<file path="src/rtl/buzzer_seq_if.sv">
// Host-control and DMA-read signal bundle for the buzzer script sequencer.
// The slave modport is the sequencer's view; master is the host/memory side.
interface buzzer_seq_if;
   logic        go;
   logic [15:0] baseAddr;
   logic        halt;
   logic        busy;
   logic        cmdStart;
   logic [23:0] cmdOut;
   logic        startDMA;
   logic [15:0] addrDMA;
   logic [15:0] fromMemDMA;
   logic        rdyDMA;

   modport slave (
      input  go, baseAddr, halt, fromMemDMA, rdyDMA,
      output busy, cmdStart, cmdOut, startDMA, addrDMA
   );

   modport master (
      output go, baseAddr, halt, fromMemDMA, rdyDMA,
      input  busy, cmdStart, cmdOut, startDMA, addrDMA
   );
endinterface

</file>
<file path="src/rtl/buzzer_seq.sv">
// Script player: fetches two-word records over a single-outstanding DMA port
// and turns them into buzzer commands, timed waits, jumps or end-of-script.
module buzzer_seq #(
   parameter int TICK_DIV = 50000
) (
   input  logic           clk,
   input  logic           rst,
   buzzer_seq_if.slave    bus
);

   localparam int              PW        = $clog2(TICK_DIV);
   localparam logic [PW-1:0]   PRESC_MAX = PW'(TICK_DIV - 1);
   localparam logic [7:0]      OP_WAIT   = 8'hF0;
   localparam logic [7:0]      OP_JUMP   = 8'hF1;
   localparam logic [7:0]      OP_END    = 8'hFF;

   typedef enum logic [2:0] {
      S_IDLE,
      S_REQ_A,
      S_WAIT_A,
      S_REQ_B,
      S_WAIT_B,
      S_DECODE,
      S_DELAY
   } state_t;

   state_t         r_state,    w_state_next;
   logic [15:0]    r_ptr,      w_ptr_next;
   logic [15:0]    r_count,    w_count_next;
   logic [PW-1:0]  r_presc,    w_presc_next;
   logic [7:0]     r_opcode,   w_opcode_next;
   logic [15:0]    r_arg,      w_arg_next;
   logic [23:0]    r_cmd_hold, w_cmd_hold_next;
   logic           w_cmd_start;
   logic           w_start_dma;

   always_ff @(posedge clk or posedge rst) begin
      if (rst) begin
         r_state    <= S_IDLE;
         r_ptr      <= '0;
         r_count    <= '0;
         r_presc    <= '0;
         r_opcode   <= '0;
         r_arg      <= '0;
         r_cmd_hold <= '0;
      end else begin
         r_state    <= w_state_next;
         r_ptr      <= w_ptr_next;
         r_count    <= w_count_next;
         r_presc    <= w_presc_next;
         r_opcode   <= w_opcode_next;
         r_arg      <= w_arg_next;
         r_cmd_hold <= w_cmd_hold_next;
      end
   end

   always_comb begin
      w_state_next    = r_state;
      w_ptr_next      = r_ptr;
      w_count_next    = r_count;
      w_presc_next    = r_presc;
      w_opcode_next   = r_opcode;
      w_arg_next      = r_arg;
      w_cmd_hold_next = r_cmd_hold;
      w_cmd_start     = 1'b0;
      w_start_dma     = 1'b0;

      // halt wins over everything, including a same-cycle go or rdyDMA
      if (bus.halt) begin
         w_state_next = S_IDLE;
      end else begin
         unique case (r_state)
            S_IDLE: begin
               if (bus.go) begin
                  w_ptr_next   = bus.baseAddr;
                  w_presc_next = '0;
                  w_state_next = S_REQ_A;
               end
            end
            S_REQ_A: begin
               w_start_dma  = 1'b1;
               w_state_next = S_WAIT_A;
            end
            S_WAIT_A: begin
               if (bus.rdyDMA) begin
                  w_opcode_next = bus.fromMemDMA[15:8];
                  w_ptr_next    = r_ptr + 16'd1;
                  w_state_next  = S_REQ_B;
               end
            end
            S_REQ_B: begin
               w_start_dma  = 1'b1;
               w_state_next = S_WAIT_B;
            end
            S_WAIT_B: begin
               if (bus.rdyDMA) begin
                  w_arg_next   = bus.fromMemDMA;
                  w_ptr_next   = r_ptr + 16'd1;
                  w_state_next = S_DECODE;
               end
            end
            S_DECODE: begin
               unique case (r_opcode)
                  OP_WAIT: begin
                     if (r_arg == 16'd0) begin
                        w_state_next = S_REQ_A;
                     end else begin
                        w_count_next = r_arg;
                        w_state_next = S_DELAY;
                     end
                  end
                  OP_JUMP: begin
                     w_ptr_next   = r_arg;
                     w_state_next = S_REQ_A;
                  end
                  OP_END: begin
                     w_state_next = S_IDLE;
                  end
                  default: begin
                     w_cmd_start     = 1'b1;
                     w_cmd_hold_next = {r_opcode, r_arg};
                     w_state_next    = S_REQ_A;
                  end
               endcase
            end
            S_DELAY: begin
               // prescaler wraps back to 0 so the next DELAY starts aligned
               if (r_presc == PRESC_MAX) begin
                  w_presc_next = '0;
                  w_count_next = r_count - 16'd1;
                  if (r_count == 16'd1) begin
                     w_state_next = S_REQ_A;
                  end
               end else begin
                  w_presc_next = r_presc + 1'b1;
               end
            end
            default: begin
               w_state_next = S_IDLE;
            end
         endcase
      end
   end

   assign bus.busy     = (r_state != S_IDLE);
   assign bus.cmdStart = w_cmd_start;
   assign bus.cmdOut   = w_cmd_start ? {r_opcode, r_arg} : r_cmd_hold;
   assign bus.startDMA = w_start_dma;
   assign bus.addrDMA  = r_ptr;

endmodule

</file>
<file path="src/flat_wrapper.sv">
// flat-port wrapper written by rule: the top's interface ports become plain ports
module buzzer_seq_flat 
#(
   parameter int TICK_DIV = 50000
)
  (clk, rst, bus_go, bus_baseAddr, bus_halt, bus_fromMemDMA, bus_rdyDMA, bus_busy, bus_cmdStart, bus_cmdOut, bus_startDMA, bus_addrDMA);
  buzzer_seq_if bus_i ();
  input  logic clk;
  input  logic rst;
  input wire logic [$bits(bus_i.go)-1:0] bus_go;
  input wire logic [$bits(bus_i.baseAddr)-1:0] bus_baseAddr;
  input wire logic [$bits(bus_i.halt)-1:0] bus_halt;
  input wire logic [$bits(bus_i.fromMemDMA)-1:0] bus_fromMemDMA;
  input wire logic [$bits(bus_i.rdyDMA)-1:0] bus_rdyDMA;
  output wire logic [$bits(bus_i.busy)-1:0] bus_busy;
  output wire logic [$bits(bus_i.cmdStart)-1:0] bus_cmdStart;
  output wire logic [$bits(bus_i.cmdOut)-1:0] bus_cmdOut;
  output wire logic [$bits(bus_i.startDMA)-1:0] bus_startDMA;
  output wire logic [$bits(bus_i.addrDMA)-1:0] bus_addrDMA;
  assign bus_i.go = bus_go;
  assign bus_i.baseAddr = bus_baseAddr;
  assign bus_i.halt = bus_halt;
  assign bus_i.fromMemDMA = bus_fromMemDMA;
  assign bus_i.rdyDMA = bus_rdyDMA;
  assign bus_busy = bus_i.busy;
  assign bus_cmdStart = bus_i.cmdStart;
  assign bus_cmdOut = bus_i.cmdOut;
  assign bus_startDMA = bus_i.startDMA;
  assign bus_addrDMA = bus_i.addrDMA;
  buzzer_seq #(.TICK_DIV(TICK_DIV)) u_core (.clk(clk), .rst(rst), .bus(bus_i));
endmodule
</file>
<file path="config.mk">
export PLATFORM = ihp-sg13g2
export DESIGN_NAME = buzzer_seq_flat
export DESIGN_NICKNAME = d
export VERILOG_FILES = /design/src/rtl/buzzer_seq_if.sv /design/src/rtl/buzzer_seq.sv /design/src/flat_wrapper.sv
export SDC_FILE = /design/constraint.sdc
export NUM_CORES = 1
export LEC_CHECK = 0
export BUFFER_PORTS_ARGS = -buffer_cell sg13g2_buf_4
export CORE_ASPECT_RATIO = 1.75
export CORE_UTILIZATION = 52
export DETAILED_ROUTE_END_ITERATION = 8
export PLACE_DENSITY = 0.75
export RECOVER_POWER = 100
export SLEW_MARGIN = 20
export SYNTH_ARGS = -nofsm -noshare
export SYNTH_HDL_FRONTEND = slang
export SYNTH_SLANG_ARGS = --single-unit
</file>
<file path="constraint.sdc">
create_clock -name clk -period 2.1 [get_ports clk]
set_clock_uncertainty 0.15 [all_clocks]
set_input_delay 0.105 -clock clk [delete_from_list [all_inputs] [get_ports clk]]
set_output_delay 0.105 -clock clk [all_outputs]
set_load 0.05 [all_outputs]
</file>
<file path="ihp-sg13g2_excerpts/config.mk">
# Some lines of ihp-sg13g2/config.mk
# The design's config.mk overrides what is set with ?=.
export DONT_USE_CELLS += \
sg13g2_lgcp_1 \
sg13g2_sighold \
sg13g2_slgcp_1 \
sg13g2_dfrbp_2
export IO_PLACER_V ?= Metal2
export IO_PLACER_H ?= Metal3
export MIN_ROUTING_LAYER    ?= Metal2
export MAX_ROUTING_LAYER    ?= Metal5
</file>
<file path="ihp-sg13g2_excerpts/tech.lef">
# Some lines of ihp-sg13g2/lef/sg13g2_tech.lef
LAYER Metal2
  TYPE ROUTING ;
  DIRECTION VERTICAL ;
  PITCH 0.48 ;
  WIDTH 0.20 ;
END Metal2
LAYER Metal3
  TYPE ROUTING ;
  DIRECTION HORIZONTAL ;
  PITCH 0.42 ;
  WIDTH 0.20 ;
END Metal3
LAYER Metal4
  TYPE ROUTING ;
  DIRECTION VERTICAL ;
  PITCH 0.48 ;
  WIDTH 0.20 ;
END Metal4
LAYER Metal5
  TYPE ROUTING ;
  DIRECTION HORIZONTAL ;
  PITCH 0.42 ;
  WIDTH 0.20 ;
END Metal5
# Some lines of ihp-sg13g2/lef/sg13g2_stdcell.lef
SITE CoreSite
  CLASS CORE ;
  SIZE 0.48 BY 3.78 ;
END CoreSite
</file>
<file path="ihp-sg13g2_excerpts/setRC.tcl">
# Some lines of ihp-sg13g2/setRC.tcl
# kohm/um and pF/um, for estimates until the routed wires are extracted.
set_layer_rc -layer Metal2 -resistance 2.53519E-03 -capacitance 1.69121E-04
set_layer_rc -layer Metal3 -resistance 1.54329E-03 -capacitance 1.82832E-04
set_layer_rc -layer Metal4 -resistance 6.31424E-04 -capacitance 1.66454E-04
set_layer_rc -layer Metal5 -resistance 6.84051E-04 -capacitance 8.57431E-05
set_wire_rc -signal -resistance 2.07259E-03 -capacitance 1.73072E-04
set_wire_rc -clock -resistance 2.48603E-03 -capacitance 1.44812E-04
</file>
<file path="ihp-sg13g2_excerpts/cells.lib">
/* Excerpt of the cell library that the flow read, with its values unchanged. Cells: for some kinds
   of gate, the type with the most instances after synthesis of run 1. It also covers part of the
   worst setup path after layout of run 1. Delay tables are given for some arcs of that path. Of an
   arc's conditions, only those that set its delay on the path are kept. Other cells, attributes and
   tables are omitted. */
/* ihp-sg13g2/lib/sg13g2_stdcell_typ_1p20V_25C.lib */
library (sg13g2_stdcell_typ_1p20V_25C) {
  delay_model : table_lookup;
  capacitive_load_unit (1,pf);
  leakage_power_unit : "1pW";
  time_unit : "1ns";
  voltage_unit : "1V";
  nom_temperature : 25;
  nom_voltage : 1.2;
  operating_conditions (sg13g2_stdcell_typ_1p20V_25C) {
    process : 1;
    temperature : 25;
    voltage : 1.2;
  }
  lu_table_template (TIMING_DELAY_7x7ds1) {
    variable_1 : input_net_transition;
    variable_2 : total_output_net_capacitance;
  }
  cell (sg13g2_a21oi_1) {
    area : 9.072;
    pin (Y) {
      direction : "output";
      function : "!((A1*A2)+B1)";
      timing () {
        related_pin : "B1";
        timing_sense : negative_unate;
        timing_type : combinational;
        when : "(A1 * !A2)";
        cell_rise (TIMING_DELAY_7x7ds1) {
          index_1 ("0.0186, 0.0966, 0.174, 0.3294, 0.6408, 1.263, 2.5074");
          index_2 ("0.001, 0.0234, 0.039, 0.0648, 0.108, 0.18, 0.3");
          values ( \
            "0.0442518, 0.177882, 0.26846, 0.41776, 0.667508, 1.08338, 1.7764", \
            "0.0714742, 0.213119, 0.303945, 0.453705, 0.703854, 1.11994, 1.81422", \
            "0.0880628, 0.246723, 0.338496, 0.488213, 0.738568, 1.15557, 1.84807", \
            "0.110441, 0.306734, 0.407092, 0.56081, 0.811394, 1.22783, 1.92065", \
            "0.141166, 0.397947, 0.520893, 0.695059, 0.958079, 1.3774, 2.0701", \
            "0.181362, 0.523613, 0.681658, 0.900786, 1.2082, 1.66193, 2.36418", \
            "0.233712, 0.687653, 0.901985, 1.1898, 1.58521, 2.13159, 2.91669" \
          );
        }
      }
    }
    pin (A1) {
      direction : "input";
      capacitance : 0.00301392;
    }
    pin (A2) {
      direction : "input";
      capacitance : 0.00304949;
    }
    pin (B1) {
      direction : "input";
      capacitance : 0.00287829;
    }
  }
  cell (sg13g2_buf_4) {
    area : 14.5152;
    pin (X) {
      direction : "output";
      function : "A";
      timing () {
        related_pin : "A";
        timing_sense : positive_unate;
        timing_type : combinational;
        cell_fall (TIMING_DELAY_7x7ds1) {
          index_1 ("0.0186, 0.0966, 0.174, 0.3294, 0.6408, 1.263, 2.5074");
          index_2 ("0.001, 0.0936, 0.156, 0.2592, 0.432, 0.72, 1.2");
          values ( \
            "0.0624446, 0.126646, 0.162059, 0.219971, 0.3164, 0.47678, 0.744084", \
            "0.0998451, 0.165055, 0.200625, 0.258456, 0.354944, 0.515315, 0.782426", \
            "0.124525, 0.191821, 0.227359, 0.285247, 0.381483, 0.541902, 0.809068", \
            "0.159644, 0.231784, 0.267445, 0.325087, 0.421314, 0.581694, 0.848629", \
            "0.206049, 0.287523, 0.324136, 0.381138, 0.476863, 0.636349, 0.903047", \
            "0.260422, 0.356317, 0.393672, 0.451581, 0.546171, 0.704788, 0.970741", \
            "0.316414, 0.433542, 0.476436, 0.536923, 0.632485, 0.792146, 1.05667" \
          );
        }
      }
    }
    pin (A) {
      direction : "input";
      capacitance : 0.00370215;
    }
  }
  cell (sg13g2_dfrbpq_1) {
    area : 48.9888;
    cell_leakage_power : 510.516;
    pin (Q) {
      direction : "output";
      function : "IQ";
    }
    pin (CLK) {
      direction : "input";
      capacitance : 0.00276968;
    }
    pin (D) {
      direction : "input";
      capacitance : 0.00141962;
    }
    pin (RESET_B) {
      direction : "input";
      capacitance : 0.00508666;
    }
    ff (IQ,IQN) {
      clear : "RESET_B'";
      clocked_on : "CLK";
      next_state : "D";
    }
  }
  cell (sg13g2_mux2_1) {
    area : 18.144;
    cell_leakage_power : 246.339;
    pin (X) {
      direction : "output";
      function : "(!S*A0)+(S*A1)";
    }
    pin (A0) {
      direction : "input";
      capacitance : 0.00278055;
    }
    pin (A1) {
      direction : "input";
      capacitance : 0.00288461;
    }
    pin (S) {
      direction : "input";
      capacitance : 0.00505031;
    }
  }
  cell (sg13g2_o21ai_1) {
    area : 9.072;
    cell_leakage_power : 126.64;
    pin (Y) {
      direction : "output";
      function : "!((A1+A2)*B1)";
    }
    pin (A1) {
      direction : "input";
      capacitance : 0.00337155;
    }
    pin (A2) {
      direction : "input";
      capacitance : 0.0033406;
    }
    pin (B1) {
      direction : "input";
      capacitance : 0.00320963;
    }
  }
}
</file>
* Word-level counts from Yosys, hierarchy flattened
Index checks and enable logic that the tools add are counted.
Widths: inputs -> output; s select.
** Cells by class
- Mux-type cells :: 26
- Bitwise operators :: 2
- Reductions and logical operators :: 16
- Equality and inequality tests :: 22
- Add/sub/neg operators :: 3
** Operators by type and width (count)
- $mux 16 :: 8
- $pmux 16 s2 :: 2
- $pmux 16 s3 :: 1
- $add 16x1->16 const B :: 2
- $eq 8x8->1 const B :: 3
- $mux 24 :: 1
- $mux 3 :: 7
- $pmux 3 s7 :: 1
- $eq 16x1->1 const B :: 1
- $eq 16x16->1 const B :: 1
- $logic_not 16->1 :: 1
- $sub 16x1->16 const B :: 1
- $reduce_and 5->1 :: 3
- $reduce_and 3->1 :: 4
- $eq 3x3->1 const B :: 3
- $ne 3x3->1 const B :: 3
- $eq 3x2->1 const B :: 2
- $ne 2x1->1 const B :: 3
- $ne 2x2->1 const B :: 3
- $ne 3x2->1 const B :: 2
- $pmux 3 s2 :: 1
- $reduce_bool 3->1 :: 2
- $mux 1 :: 5
- $reduce_bool 2->1 :: 2
- other kinds (5) :: 7
** Word-level totals
- Bits in registers :: 99
- Word-level logic and storage cells :: 76
- Input port bits :: 37

* Depth between registers and ports, before layout
Gate-level depths: netlist of run 1.
- Depth in word-level cells :: 6
- Mapped depth :: 9
- Depth with buffers taken out :: 5

* Worst setup path before layout of run 1
No wires, ideal clock.
- Path type :: reg2reg
- Start point :: reg u_core.r_state[0]
- End point :: reg u_core.r_cmd_hold[16]
- Data required time :: 1670 ps
- Path slack :: 362 ps
- Clock period less this slack :: 1738 ps
- Data arrival time :: 1308 ps
- Cell stages (with the launch flop) :: 8
- Cell sequence :: dfrbpq_1 buf_8 nand3b_1 nor2_1 nand2b_1 buf_1 buf_1 o21ai_1
** Between the ends
- Word-level cells in the longest chain between the ends :: 2
** RTL lines
- from (decl) :: line buzzer_seq.sv:27 : state_t r_state, w_state_next;
- from (signal assigned) :: line buzzer_seq.sv:47 : r_state <= w_state_next;
- $eq 3x3->1 :: line buzzer_seq.sv:72 : unique case (r_state)
- $reduce_and 3->1 (no line)
- to (signal assigned) :: line buzzer_seq.sv:53 : r_cmd_hold <= w_cmd_hold_next;
- to (decl) :: line buzzer_seq.sv:33 : logic [23:0] r_cmd_hold, w_cmd_hold_next;
No other way between the ends.
A chain may end at the register's enable or synchronous reset.

* Worst setup path after layout of run 1
- Start point :: reg u_core.r_opcode[4]
- End point :: out bus_cmdOut[3]
** Between the ends
- Word-level cells in the longest chain between the ends :: 6
- Elaborated cells between the ends (all ways) :: 8
- Classes of those cells :: 3 x eq/ne; 4 x mux; 1 x reduce/logical
** RTL lines
- from (decl) :: line buzzer_seq.sv:31 : logic [7:0] r_opcode, w_opcode_next;
- from (signal assigned) :: line buzzer_seq.sv:51 : r_opcode <= w_opcode_next;
- $eq 8x8->1 :: line buzzer_seq.sv:103 : unique case (r_opcode)
- $reduce_or 3->1 (no line) (*)
- $mux 1 (*) :: line buzzer_seq.sv:103
- $mux 1 (*) :: line buzzer_seq.sv:72
- $mux 1 (*) :: line buzzer_seq.sv:69 : if (bus.halt) begin
- $mux 24 (*) :: line buzzer_seq.sv:147 : assign bus.cmdOut = w_cmd_start ? {r_opcode, r_arg} : r_cmd_hold;
- to (decl) :: line flat_wrapper.sv:17 : output wire logic [$bits(bus_i.cmdOut)-1:0] bus_cmdOut;
Mark *: on every way between the ends. The rest lies on a longest branch, timed or not.

* Use of the excerpt's cells after synthesis of run 1
** Cells by type
- dfrbpq_1 :: count 99, total area 4849.9 sq um
- o21ai_1 :: count 55, total area 499.0 sq um
- mux2_1 :: count 54, total area 979.8 sq um
- a21oi_1 :: count 27, total area 244.9 sq um
- buf_4 :: count 3, total area 43.5 sq um
- other types (27) :: count 343, total area 3290.1 sq um
- total :: count 581, total area 9907.3 sq um

* Cell delays on the worst setup path of the routed design of run 1
With extracted wires. A load is pins plus wire; the timer also models wire resistance, so a delay can differ from the table's value at that load.
** Start of the path
- Path type :: reg2out
- Launch clock arrival :: 0.3007 ns
** Arc by arc
- dfrbpq_1 :: pins CLK to Q, edges rise to rise, input wire delay 0.0000 ns, input transition 0.0292 ns, fanout 3, load 0.0178 pF, arc delay 0.2102 ns, arrival at the output 0.5109 ns
- nand4_1 :: pins C to Y, edges rise to fall, input wire delay 0.0003 ns, input transition 0.0801 ns, fanout 2, load 0.0114 pF, arc delay 0.1835 ns, arrival at the output 0.6947 ns
- buf_1 :: pins A to X, edges fall to fall, input wire delay 0.0002 ns, input transition 0.1585 ns, fanout 5, load 0.0203 pF, arc delay 0.1511 ns, arrival at the output 0.8460 ns
- a21oi_1 :: pins B1 to Y, edges fall to rise, input wire delay 0.0003 ns, input transition 0.0732 ns, fanout 1, load 0.0033 pF, arc delay 0.0778 ns, arrival at the output 0.9241 ns
- nand2b_1 :: pins A_N to Y, edges rise to rise, input wire delay 0.0000 ns, input transition 0.0634 ns, fanout 6, load 0.0282 pF, arc delay 0.1502 ns, arrival at the output 1.0744 ns
- buf_1 :: pins A to X, edges rise to rise, input wire delay 0.0004 ns, input transition 0.1259 ns, fanout 8, load 0.0636 pF, arc delay 0.2672 ns, arrival at the output 1.3419 ns
- mux2_1 :: pins S to X, edges rise to fall, input wire delay 0.0036 ns, input transition 0.2630 ns, fanout 2, load 0.0140 pF, arc delay 0.2490 ns, arrival at the output 1.5945 ns
- buf_4 :: pins A to X, edges fall to fall, input wire delay 0.0002 ns, input transition 0.0672 ns, fanout 1, load 0.0618 pF, arc delay 0.1269 ns, arrival at the output 1.7217 ns
** At the end point
- Data arrival time :: 1.7237 ns
- Data required time :: 1.8450 ns
- Path slack :: 0.1213 ns

==> results of run 1 <==
-- repair_timing --
| action | in CTS | in global routing |
|---|---|---|
| hold buffers | 32 | 0 |
| hold endpoints to repair | 42 | 0 |
| setup buffers | 0 | 0 |
-- layer usage --
| metal | routed length (um) | share of wire, % |
|---|---|---|
| Metal2 | 11990 | 54 |
| Metal3 | 8461 | 38 |
| Metal4 | 1866 | 8.4 |
| Metal5 | 0 | 0 |
-- worst max-delay path: stages (launching register included) --
cell and delay, ps:
sg13g2_dfrbpq_1 210, sg13g2_nand4_1 180, sg13g2_buf_1 150, sg13g2_a21oi_1 80, sg13g2_nand2b_1 150, sg13g2_buf_1 270
sg13g2_mux2_1 250, sg13g2_buf_4 130
-- worst min path at each step --
| stage | end | from | slack [ps] |
|---|---|---|---|
| 2_1_floorplan | u_core.r_opcode[0]$_DFFE_PP0P_ | bus_fromMemDMA[8] | 50 |
| 3_3_place_gp | u_core.r_opcode[0]$_DFFE_PP0P_ | bus_fromMemDMA[8] | 130 |
| 3_5_place_dp | u_core.r_opcode[0]$_DFFE_PP0P_ | bus_fromMemDMA[8] | 130 |
| 4_1_cts | u_core.bus.addrDMA[3]$_DFFE_PP0P_ | bus_baseAddr[3] | 1 |
| 5_1_grt | u_core.bus.addrDMA[1]$_DFFE_PP0P_ | bus_baseAddr[1] | 20 |
| 6_report | u_core.bus.addrDMA[3]$_DFFE_PP0P_ | bus_baseAddr[3] | 20 |
-- synth_stat cells (all sizes together) --
cell	n
nor2	33
inv	37
or4	4
nand2	33
nor2b	5
xor2	6
and2	13
or3	5
a21o	27
nand4	21
buf	41
a21oi	29
o21ai	55
and3	8
dfrbpq	99
mux2	54
or2	8
nand3b	7
nand3	15
nor4	16
a22oi	31
and4	3
a221oi	4
nand2b	16
nor3	11
-- state kept, by name, indices dropped and copies added, names as in the netlist --
name                count
u_core.r_state          3
u_core.bus.addrDMA     16
u_core.r_arg           16
u_core.r_opcode         8
u_core.r_cmd_hold      24
u_core.r_presc         16
u_core.r_count         16
-- report_power, final --
part           internal (mW)  switching (mW)
combinational          0.608            1.07
sequential              3.14           0.285
clock                   1.16           0.576
-- metrics by stage --
stage / total power, mW / instance area [um^2] / hold WS (ps) / utilization [%]
floorplan: 4.526 / 9910 / 50.57 / -
global placement: 5.167 / 11160 / 129.1 / 60.61
detailed placement: 5.215 / 11160 / 125.4 / 60.61
CTS: 7.002 / 12510 / 1.091 / 67.90
global route: 7.097 / 12220 / 18.67 / 66.35
finish: 6.838 / 12220 / 17.71 / 66.35
-- area by class of cell --
| type | instances | area share, % |
|---|---|---|
| clock inverter | 13 | 0.5790 |
| clock buffer | 17 | 6.131 |
| timing repair buffer | 175 | 15.44 |
| sequential | 99 | 39.68 |
| multi-input combinational | 404 | 36.52 |
| inverter | 37 | 1.648 |
-- kinds of logic (layout without fill, tap and decap cells) --
| kind of cell | count (synthesis) | in the layout | share of synthesized area, % |
|---|---|---|---|
| AND/OR/NAND/NOR | 198 | 198 | 19.27 |
| AO/OA/AOI/OAI | 146 | 146 | 15.24 |
| flip-flops | 99 | 99 | 48.95 |
| buffers and inverters | 78 | 242 | 5.769 |
| multiplexers | 54 | 54 | 9.889 |
| XOR/XNOR | 6 | 6 | 0.8791 |
==> reports/metrics.sh, run 1 <==
STATUS='finished, violations left'
VIOLATIONS='fanout limit'
YOSYS.AREA.TOP_TYPE_SHARE_PCT=48.95
UNREPAIRED_SETUP_ENDPOINTS_AFTER_GLOBAL_ROUTING='no'
FINALCRITICALPERIOD_PS=1979
MIN_PATH_CELLS=5
FINALWEIGHTEDCONGESTION=0.5419
NETLIST.TOP_CELL.BY_AREA='sg13g2_dfrbpq_1'
GRT.BUSIEST_LAYER='Metal2'
ROOT_BUFFER='sg13g2_buf_8'
WORST_PIN_SLEW_PS=590.4
CTS_BUFFER_DEPTH=2
WORSTREG2REGSTART='u_core.r_presc[2]$_DFFE_PP0P_'
YOSYSWARNINGS=1
FINAL.PERIOD_UTILIZATION_PCT=94.22
DIE_AREA_UM2=30320
N_TAP_CELL=0
CRITICAL_PATH.REG2REG.ENDPOINT='u_core.r_count[14]$_DFFE_PP0P_'
SYN-MEAN-INSTANCE-AREA_UM2=17.05
LAYOUT.NETS=771
COMMONEST_NON_FILL_NON_TAP_CELL_IN_THE_LAYOUT='sg13g2_dfrbpq_1'
MAX_SLEW_MARGIN_PCT=76.45
FILLCELLCOUNT=894
WORSTSETUPENDPOINT='bus_cmdOut[3]'
MULTI_INPUT_COMB_AREA_UM2=4463
YS_SEQ_ELEMENTS=99
AREA.SEQUENTIAL_UM2=4850
TIMING.CRITICAL_PATH.REQUIRED_PS=1850
IO_PINS=80
YS_TOP_CELLS_BY_AREA='sg13g2_dfrbpq_1, sg13g2_mux2_1, sg13g2_o21ai_1, sg13g2_a21o_1, sg13g2_a22oi_1'
FLOORPLAN.INITIALDENSITY_PCT=53.79
SETUP.WORST_PATH.START='u_core.r_opcode[4]$_DFFE_PP0P_'
START_KIND='flop'
AREA_OF_THE_MAPPED_NETLIST_UM2=9908
CTS_RESIZED=0
SYN_NETS=618
DP_HPWL_UM=16870
TRITONCTS='done'
SYNTH_CELLS=581
GROUTE.LAYER.METAL2.USAGE_PCT=27.96
PORT_BUFFERS=79
CLOCK_LATENCY_REPORTED_FOR_THE_LATE_SIDE_OF_THE_WORST_SKEW_PAIR_PS=300
CTS_SINKS=99
FIRST_GLOBAL_VIAS=4946
WORST_EP_ARRIVAL_TIME_PS=1720
VIA_PER_INST=6.894
PLACEABLECOREAREA_UM2=18420
SYNTH_SEQ_AREA_SHARE_PCT=48.95
GLOBALROUTEMETAL4UTIL_PCT=1.025
PLACE_WS_PS=326.7
NUMBER_OF_ANTENNA_VIOLATIONS_AT_THE_FIRST_CHECK_IN_GLOBAL_ROUTING=0
TIMING.SETUP.TNS_PS=0
DRV_FANOUT=1
DRTPASS1ITERATIONS=4
WORSTPATHMAXFANOUT=8
FINALMAXSLEWVIOLATIONS=0
DR_TOTAL_VIAS=5136
FINAL-SETUP-VIOL-COUNT=0
WORST_R2R_PATH_DEPTH=6
WIRE_PER_INST_UM=29.96
IR_WORST_VDD_uV=6730
NON_FILLER_INSTANCE_COUNT_AFTER_LAYOUT=745
POST_ROUTE_ANTENNA_NET_VIOLATION_COUNT=0
RRSETUPSLACK_PS=160
WORST-SETUP-PATH-TYPE='flop to primary output'
DIE_Y_UM=217.6
AREAL_POWER_DENSITY_OVER_THE_CELLS_nW_PER_UM2=559.5
TIMING.FINAL.HOLD_VIOLATIONS=0
FLOORPLAN.ROWS=47
ANTENNA_CELLS_INSERTED=0
MIN-DELAY-PATH-CLASS='input pin to flop'
DR.FIRST_ITER.DRC_COUNT=421
FRACTION_OF_LAYOUT_CELLS_WITH_A_SIZE_SUFFIX_ABOVE_1_PCT=9.664
CLK_TRANSITION_REPORTED_PATHS_PS=30
MAXIMUM_CAPACITANCE_VIOLATIONS=0
GRT_START_MAX_NET_PINS=17
DP_CELLS=683
FMAX_MHz=505.4
ENDPOINT_KIND='primary output'
AREA_ADDED_BETWEEN_SYNTHESIS_AND_FINISH_PCT=23.35
FINAL_CELL_MIX='sg13g2_dfrbpq_1, sg13g2_buf_1, sg13g2_o21ai_1, sg13g2_mux2_1, sg13g2_inv_1'
CELLLEAKAGEPOWER_nW=470.5
POST_SYNTH_NUM_CELL_TYPES=32
MAXIMUM_LEVEL_OF_THE_CTS_H_TREE=4
GRT_PASS1_WL_UM=34290
TOTALWIRELENGTH_UM=22320
GRT_RESOURCE_USAGE_TOTAL_PCT=10.05
WORST_SLACK_PS=121.3
METAL3_TRACK_UTILIZATION_FROM_GLOBAL_ROUTING_PCT=13.10
NUMCTSBUFFERS=17
DIE_W_UM=139.3
DRCVIOLATIONCOUNT=0
GLOBAL_ROUTE.OVERFLOW_TOTAL=0
Note: power is estimated with default switching activity, not from simulation.
==> run 2: changes to the inputs <==
- BUFFER_PORTS_ARGS: -buffer_cell sg13g2_buf_4 -> -buffer_cell sg13g2_buf_2
==> reports/metrics.sh, run 2 (synthesis gave the netlist of run 1 again) <==
WIRE_PER_INST_UM=30.52
UNREPAIRED_SETUP_ENDPOINTS_AFTER_GLOBAL_ROUTING='no'
VIOLATIONS='fanout limit'
PLACEABLECOREAREA_UM2=18420
WORSTPATHCELLLIST='nand4_1, a21oi_1, nand2b_2, buf_1, mux2_1, buf_2'
AREA.SEQUENTIAL_UM2=4850
AREA_ADDED_BETWEEN_SYNTHESIS_AND_FINISH_PCT=20.93
MIN-DELAY-PATH-CLASS='input pin to flop'
WORSTPATHMAXFANOUT=8
NUMBER_OF_ANTENNA_VIOLATIONS_AT_THE_FIRST_CHECK_IN_GLOBAL_ROUTING=0
CTS_BUFFER_DEPTH=2
DIE_W_UM=139.3
FIRST_GLOBAL_VIAS=5122
IR_WORST_VDD_uV=7587
MAXIMUM_CAPACITANCE_VIOLATIONS=0
ENDPOINT_KIND='primary output'
DRTPASS1ITERATIONS=4
TOTALWIRELENGTH_UM=22680
METAL4ROUTEDLENGTH_UM=2334
COMBINATIONALPOWERSHARE_PCT=24.0
SETUP_REPAIR_BUFS_AFTER_CTS=0
AREAL_POWER_DENSITY_OVER_THE_CELLS_nW_PER_UM2=569.4
DIE_AREA_UM2=30320
SWITCHING_POWER_mW=1.944
POST_ROUTE_ANTENNA_NET_VIOLATION_COUNT=0
MAXIMUM_LEVEL_OF_THE_CTS_H_TREE=4
FINAL_CELL_MIX='sg13g2_dfrbpq_1, sg13g2_buf_1, sg13g2_buf_2, sg13g2_o21ai_1, sg13g2_mux2_1'
POST-LAYOUT-TOTAL-POWER_mW=6.822
GRT_RESOURCE_USAGE_TOTAL_PCT=10.39
TIMING.SETUP.TNS_PS=0
FRACTION_OF_LAYOUT_CELLS_WITH_A_SIZE_SUFFIX_ABOVE_1_PCT=11.17
POSTPLACECELLAREA_UM2=10720
PWR-SHARE-CLK_PCT=25.6
FINISH.INSTANCE_AREA_UM2=11980
DR.FIRST_ITER.DRC_COUNT=406
TIMING.CRITICAL_PATH.REQUIRED_PS=1850
GLOBAL_ROUTE.OVERFLOW_TOTAL=0
IO_PINS=80
ANTENNA_CELLS_INSERTED=0
START_KIND='flop'
TRITONCTS='done'
FILLCELLCOUNT=878
CPMAXSTAGEDELAYCELL='sg13g2_nand4_1'
FLOORPLAN.INITIALDENSITY_PCT=53.79
DRCVIOLATIONCOUNT=0
LAYOUT.NETS=769
WORST-SETUP-PATH-TYPE='flop to primary output'
COMMONEST_NON_FILL_NON_TAP_CELL_IN_THE_LAYOUT='sg13g2_dfrbpq_1'
DIE_Y_UM=217.6
POWER.SHARE.SWITCHING_PCT=28.50
DRV_FANOUT=1
CLK_TRANSITION_REPORTED_PATHS_PS=30
SHARE_SEQ_OF_TOTAL_POWER_PCT=50.4
NUMCTSBUFFERS=17
GRT_START_MAX_NET_PINS=17
FMAX_MHz=509.8
MIN_PATH_CELLS=3
N_TAP_CELL=0
MAX_SLEW_MARGIN_PCT=76.48
MULTI_INPUT_COMB_AREA_UM2=4474
FINALCRITICALPERIOD_PS=1962
PORT_BUFFERS=79
P_INT_mW=4.878
FINAL.PERIOD_UTILIZATION_PCT=93.41
DP_HPWL_UM=17020
LARGEST_REGISTER_FF_COUNT=24
TIMING.FINAL.HOLD_VIOLATIONS=0
WL_METAL2_UM=11680
TIMING.CRITICAL_PATH.SLOWEST_CELL_DELAY_PS=310
FINALWEIGHTEDCONGESTION=0.5460
FLOORPLAN.ROWS=47
DR_TOTAL_VIAS=5256
FINAL-SETUP-VIOL-COUNT=0
GRT_PASS1_WL_UM=35590
WORST_R2R_PATH_DEPTH=8
WORST_PIN_SLEW_PS=589.6
MAX_FLOP_REGISTER='u_core.r_cmd_hold'
METAL3WIRELENGTH_UM=8644
CTS_SINKS=99
CLOCK_LATENCY_REPORTED_FOR_THE_LATE_SIDE_OF_THE_WORST_SKEW_PAIR_PS=300
VIA_PER_INST=7.074
CELLLEAKAGEPOWER_nW=486.0
WORST_EP_ARRIVAL_TIME_PS=1710
ROOT_BUFFER='sg13g2_buf_8'
STATUS='finished, violations left'
FINALMAXSLEWVIOLATIONS=0
## run 2: worst paths after layout
check	slack, ps	to	from
worst max-delay path	140	bus_cmdOut[23]	u_core.r_opcode[5]$_DFFE_PP0P_
worst min-delay path	20	u_core.r_state[2]$_DFFE_PP0P_	bus_halt
worst max register to register	190	u_core.bus.addrDMA[3]$_DFFE_PP0P_	u_core.r_state[0]$_DFFE_PP0P_
worst min register to register	160	u_core.r_cmd_hold[16]$_DFFE_PP0P_	u_core.r_cmd_hold[16]$_DFFE_PP0P_
max in group asynchronous	860	u_core.r_count[13]$_DFFE_PP0P_	rst
min in group asynchronous	380	u_core.r_arg[11]$_DFFE_PP0P_	rst
## run 2: final cells by class
type | count | share of cell area [%]
clock inverters | 13 | 0.5906
clock buffers | 17 | 6.254
inverters | 37 | 1.681
multi-input cells | 404 | 37.34
repair buffers | 173 | 13.66
flip-flops and latches | 99 | 40.48
## run 2: per-stage QoR
stage          hold slack [ps]  instances  setup WS, ps  util, %
2_1_floorplan            50.57        581         362.1        -
3_3_place_gp             136.3        683         431.2    58.22
3_5_place_dp             145.2        683         358.7    58.22
4_1_cts                  4.309        743         42.86    65.33
5_1_grt                  4.356        743         7.736    65.05
6_report                 18.84        743         138.5    65.05
## run 2: critical path, delay by kind of cell, from the launching register on
family / cells / cell delay [ps]
and+or+nand+nor: 2 / 460
buffers and inverters: 2 / 380
muxes: 1 / 230
DFF: 1 / 210
AOI/OAI and AO/OA: 1 / 130
## run 2: layer usage
metal   global-route usage [%]  part of all wire [%]
Metal2                   28.42                    52
Metal3                   13.38                    38
Metal4                   1.749                    10
Metal5                       0                 0.084
## run 2: repair_timing
item / 4_1_cts / 5_1_grt
hold buffers: 30 / 0
resized for setup: 0 / 3
setup endpoints to repair: 0 / 22
hold endpoints to repair: 39 / 0
## run 2: power groups by stage
stage	registers (mW)	clock network, mW	logic [mW]
finish	3.44	1.75	1.64
global route	3.48	1.84	1.76
CTS	3.43	1.75	1.67
detailed placement	3.45	0	1.62
global placement	3.43	0	1.58
floorplan	3.55	0	0.978
==> run 3: changes to the inputs <==
- CORE_UTILIZATION: 52 -> 58
- PLACE_DENSITY: 0.75 -> 0.79
- clock period: 2.1 -> 1.9 ns (I/O delays scaled with it)
==> reports/metrics.sh, run 3 (synthesis gave the netlist of run 1 again) <==
STATUS='finished, violations left'
VIOLATIONS='fanout limit'
TIMING.FINAL.HOLD_VIOLATIONS=0
GRT_PASS1_WL_UM=34650
UNREPAIRED_SETUP_ENDPOINTS_AFTER_GLOBAL_ROUTING='no'
DRCVIOLATIONCOUNT=0
CLOCK_LATENCY_REPORTED_FOR_THE_LATE_SIDE_OF_THE_WORST_SKEW_PAIR_PS=300
DR_TOTAL_VIAS=5293
AREA_ADDED_BETWEEN_SYNTHESIS_AND_FINISH_PCT=22.08
LAYOUT.NETS=783
LARGEST_REGISTER_FF_COUNT=24
PLACEABLECOREAREA_UM2=16740
FINALCRITICALPERIOD_PS=1810
CLK_TRANSITION_REPORTED_PATHS_PS=30
GLOBAL_ROUTE.OVERFLOW_TOTAL=0
PATH_DELAY_FAMILY='buffers and inverters'
WL_METAL2_UM=11950
MAX_FLOP_REGISTER='u_core.r_cmd_hold'
IR_WORST_VDD_uV=6456
CPMAXSTAGEDELAYCELL='sg13g2_dlygate4sd3_1'
NON_FILLER_INSTANCE_COUNT_AFTER_LAYOUT=757
VIA_PER_INST=6.992
DRTPASS1ITERATIONS=5
TIMING.CRITICAL_PATH.REQUIRED_PS=1930
ENDPOINT_KIND='flop'
NUMBER_OF_ANTENNA_VIOLATIONS_AT_THE_FIRST_CHECK_IN_GLOBAL_ROUTING=0
FINAL.PERIOD_UTILIZATION_PCT=95.24
DIE_AREA_UM2=27820
WORSTPATHMAXFANOUT=8
FMAX_MHz=552.6
DP_CELLS=692
START_KIND='input pin'
POSTPLACECELLAREA_UM2=10800
PORT_BUFFERS=79
POST-LAYOUT-TOTAL-POWER_mW=7.589
TOTALWIRELENGTH_UM=22610
IO_PINS=80
PLACE_WS_PS=240.5
WORST_SLACK_PS=90.41
FINALMAXSLEWVIOLATIONS=0
WORST_EP_ARRIVAL_TIME_PS=1840
AREAL_POWER_DENSITY_OVER_THE_CELLS_nW_PER_UM2=627.4
FINAL-SETUP-VIOL-COUNT=0
TIMING.CRITICAL_PATH.SLOWEST_CELL_DELAY_PS=380
N_TAP_CELL=0
WORST-SETUP-PATH-TYPE='input pin to flop'
TRITONCTS='done'
FINALWEIGHTEDCONGESTION=0.5451
TIMING.SETUP.TNS_PS=0
MAXIMUM_CAPACITANCE_VIOLATIONS=0
FRACTION_OF_LAYOUT_CELLS_WITH_A_SIZE_SUFFIX_ABOVE_1_PCT=11.23
WORST-PATH-BUF-INV=6
DR.FIRST_ITER.DRC_COUNT=362
FLOORPLAN.ROWS=45
MAXIMUM_LEVEL_OF_THE_CTS_H_TREE=4
DRV_FANOUT=1
MIN-DELAY-PATH-CLASS='input pin to flop'
COMMONEST_NON_FILL_NON_TAP_CELL_IN_THE_LAYOUT='sg13g2_dfrbpq_1'
CTS_BUFFER_DEPTH=2
CELLLEAKAGEPOWER_nW=377.6
DIE_Y_UM=207.9
FLOORPLAN.INITIALDENSITY_PCT=59.20
CTS_SINKS=99
METAL4ROUTEDLENGTH_UM=2244
MAX_SLEW_MARGIN_PCT=84.90
ROOT_BUFFER='sg13g2_buf_8'
METAL3WIRELENGTH_UM=8400
FINAL_CELL_MIX='sg13g2_dfrbpq_1, sg13g2_buf_1, sg13g2_buf_2, sg13g2_o21ai_1, sg13g2_mux2_1'
NUMCTSBUFFERS=17
GRT_START_MAX_NET_PINS=17
WORSTPATHCELLLIST='dlygate4sd3_1, buf_2, buf_1, inv_1, and4_1, buf_1, nand2_1, o21ai_1, dlygate4sd3_1'
GRT_RESOURCE_USAGE_TOTAL_PCT=11.29
FIRST_GLOBAL_VIAS=4984
FINISH.INSTANCE_AREA_UM2=12100
POST_ROUTE_ANTENNA_NET_VIOLATION_COUNT=0
WORST_PIN_SLEW_PS=378.5
DIE_W_UM=133.8
DP_HPWL_UM=16860
ANTENNA_CELLS_INSERTED=0
WIRE_PER_INST_UM=29.86
[run 3: cell types whose count changed in the layout (fill, tap and decap cells not counted)]
cell,delta
sg13g2_dlygate4sd3_1,+1
sg13g2_nor3_2,+1
sg13g2_buf_2,+1
sg13g2_nor3_1,-1
sg13g2_nor4_2,-1
sg13g2_nor4_1,+1
sg13g2_a21oi_2,+1
sg13g2_buf_1,+12
sg13g2_a21oi_1,-1
[run 3: layout make-up]
class                      count  area [um^2]
sequential                    99         4850
fill                         736         4641
multi-input combinational    404         4476
timing repair buffer         187         1749
clock buffer                  17        749.3
inverter                      37        201.4
clock inverter                13        70.76
[run 3: report_power, final]
part	total, mW	internal [mW]	switching [mW]
logic	1.90	0.667	1.23
clock network	1.92	1.28	0.635
registers	3.77	3.47	0.302
total	7.59	5.42	2.17
[run 3: stage by stage]
stage | hold WS (ps) | utilization [%]
2_1_floorplan | 40.57 | -
3_3_place_gp | 126.0 | 64.51
3_5_place_dp | 124.4 | 64.51
4_1_cts | 1.167 | 72.38
5_1_grt | 10.64 | 72.27
6_report | 18.79 | 72.27
[run 3: worst register-to-register path: cells and delay by family, from the launching register on]
family	cells	stage delay (ps)
buffers and inverters	3	770
AND/OR/NAND/NOR	3	490
flip-flops	1	210
AO/OA/AOI/OAI	1	50
[run 3: routing by layer]
layer	GRT usage [%]	vias up	part of all wire [%]
Metal5	0	-	0.062
Metal3	14.31	300	37
Metal1	-	2510	-
Metal4	1.331	4	9.9
Metal2	31.80	2479	53
[run 3: worst paths after layout]
| check | cells after the start | slack [ps] | from | to |
|---|---|---|---|---|
| max reg2reg | 7 | 110 | u_core.r_state[0]$_DFFE_PP0P_ | u_core.r_opcode[0]$_DFFE_PP0P_ |
| min | 5 | 20 | bus_baseAddr[3] | u_core.bus.addrDMA[3]$_DFFE_PP0P_ |
| min reg2reg | 2 | 160 | u_core.r_count[6]$_DFFE_PP0P_ | u_core.r_count[6]$_DFFE_PP0P_ |
| max in group asynchronous | 5 | 1000 | rst | u_core.r_presc[8]$_DFFE_PP0P_ |
| min in group asynchronous | 3 | 120 | rst | u_core.r_count[8]$_DFFE_PP0P_ |
| max | 9 | 90 | bus_halt | u_core.r_opcode[0]$_DFFE_PP0P_ |
[run 3: what timing repair did]
action                     4_1_cts  5_1_grt
setup endpoints to repair       16       21
setup buffers                    1        3
pin swaps                        1        0
hold buffers                    30        1
gates resized for setup          0        2
hold endpoints to repair        37        1
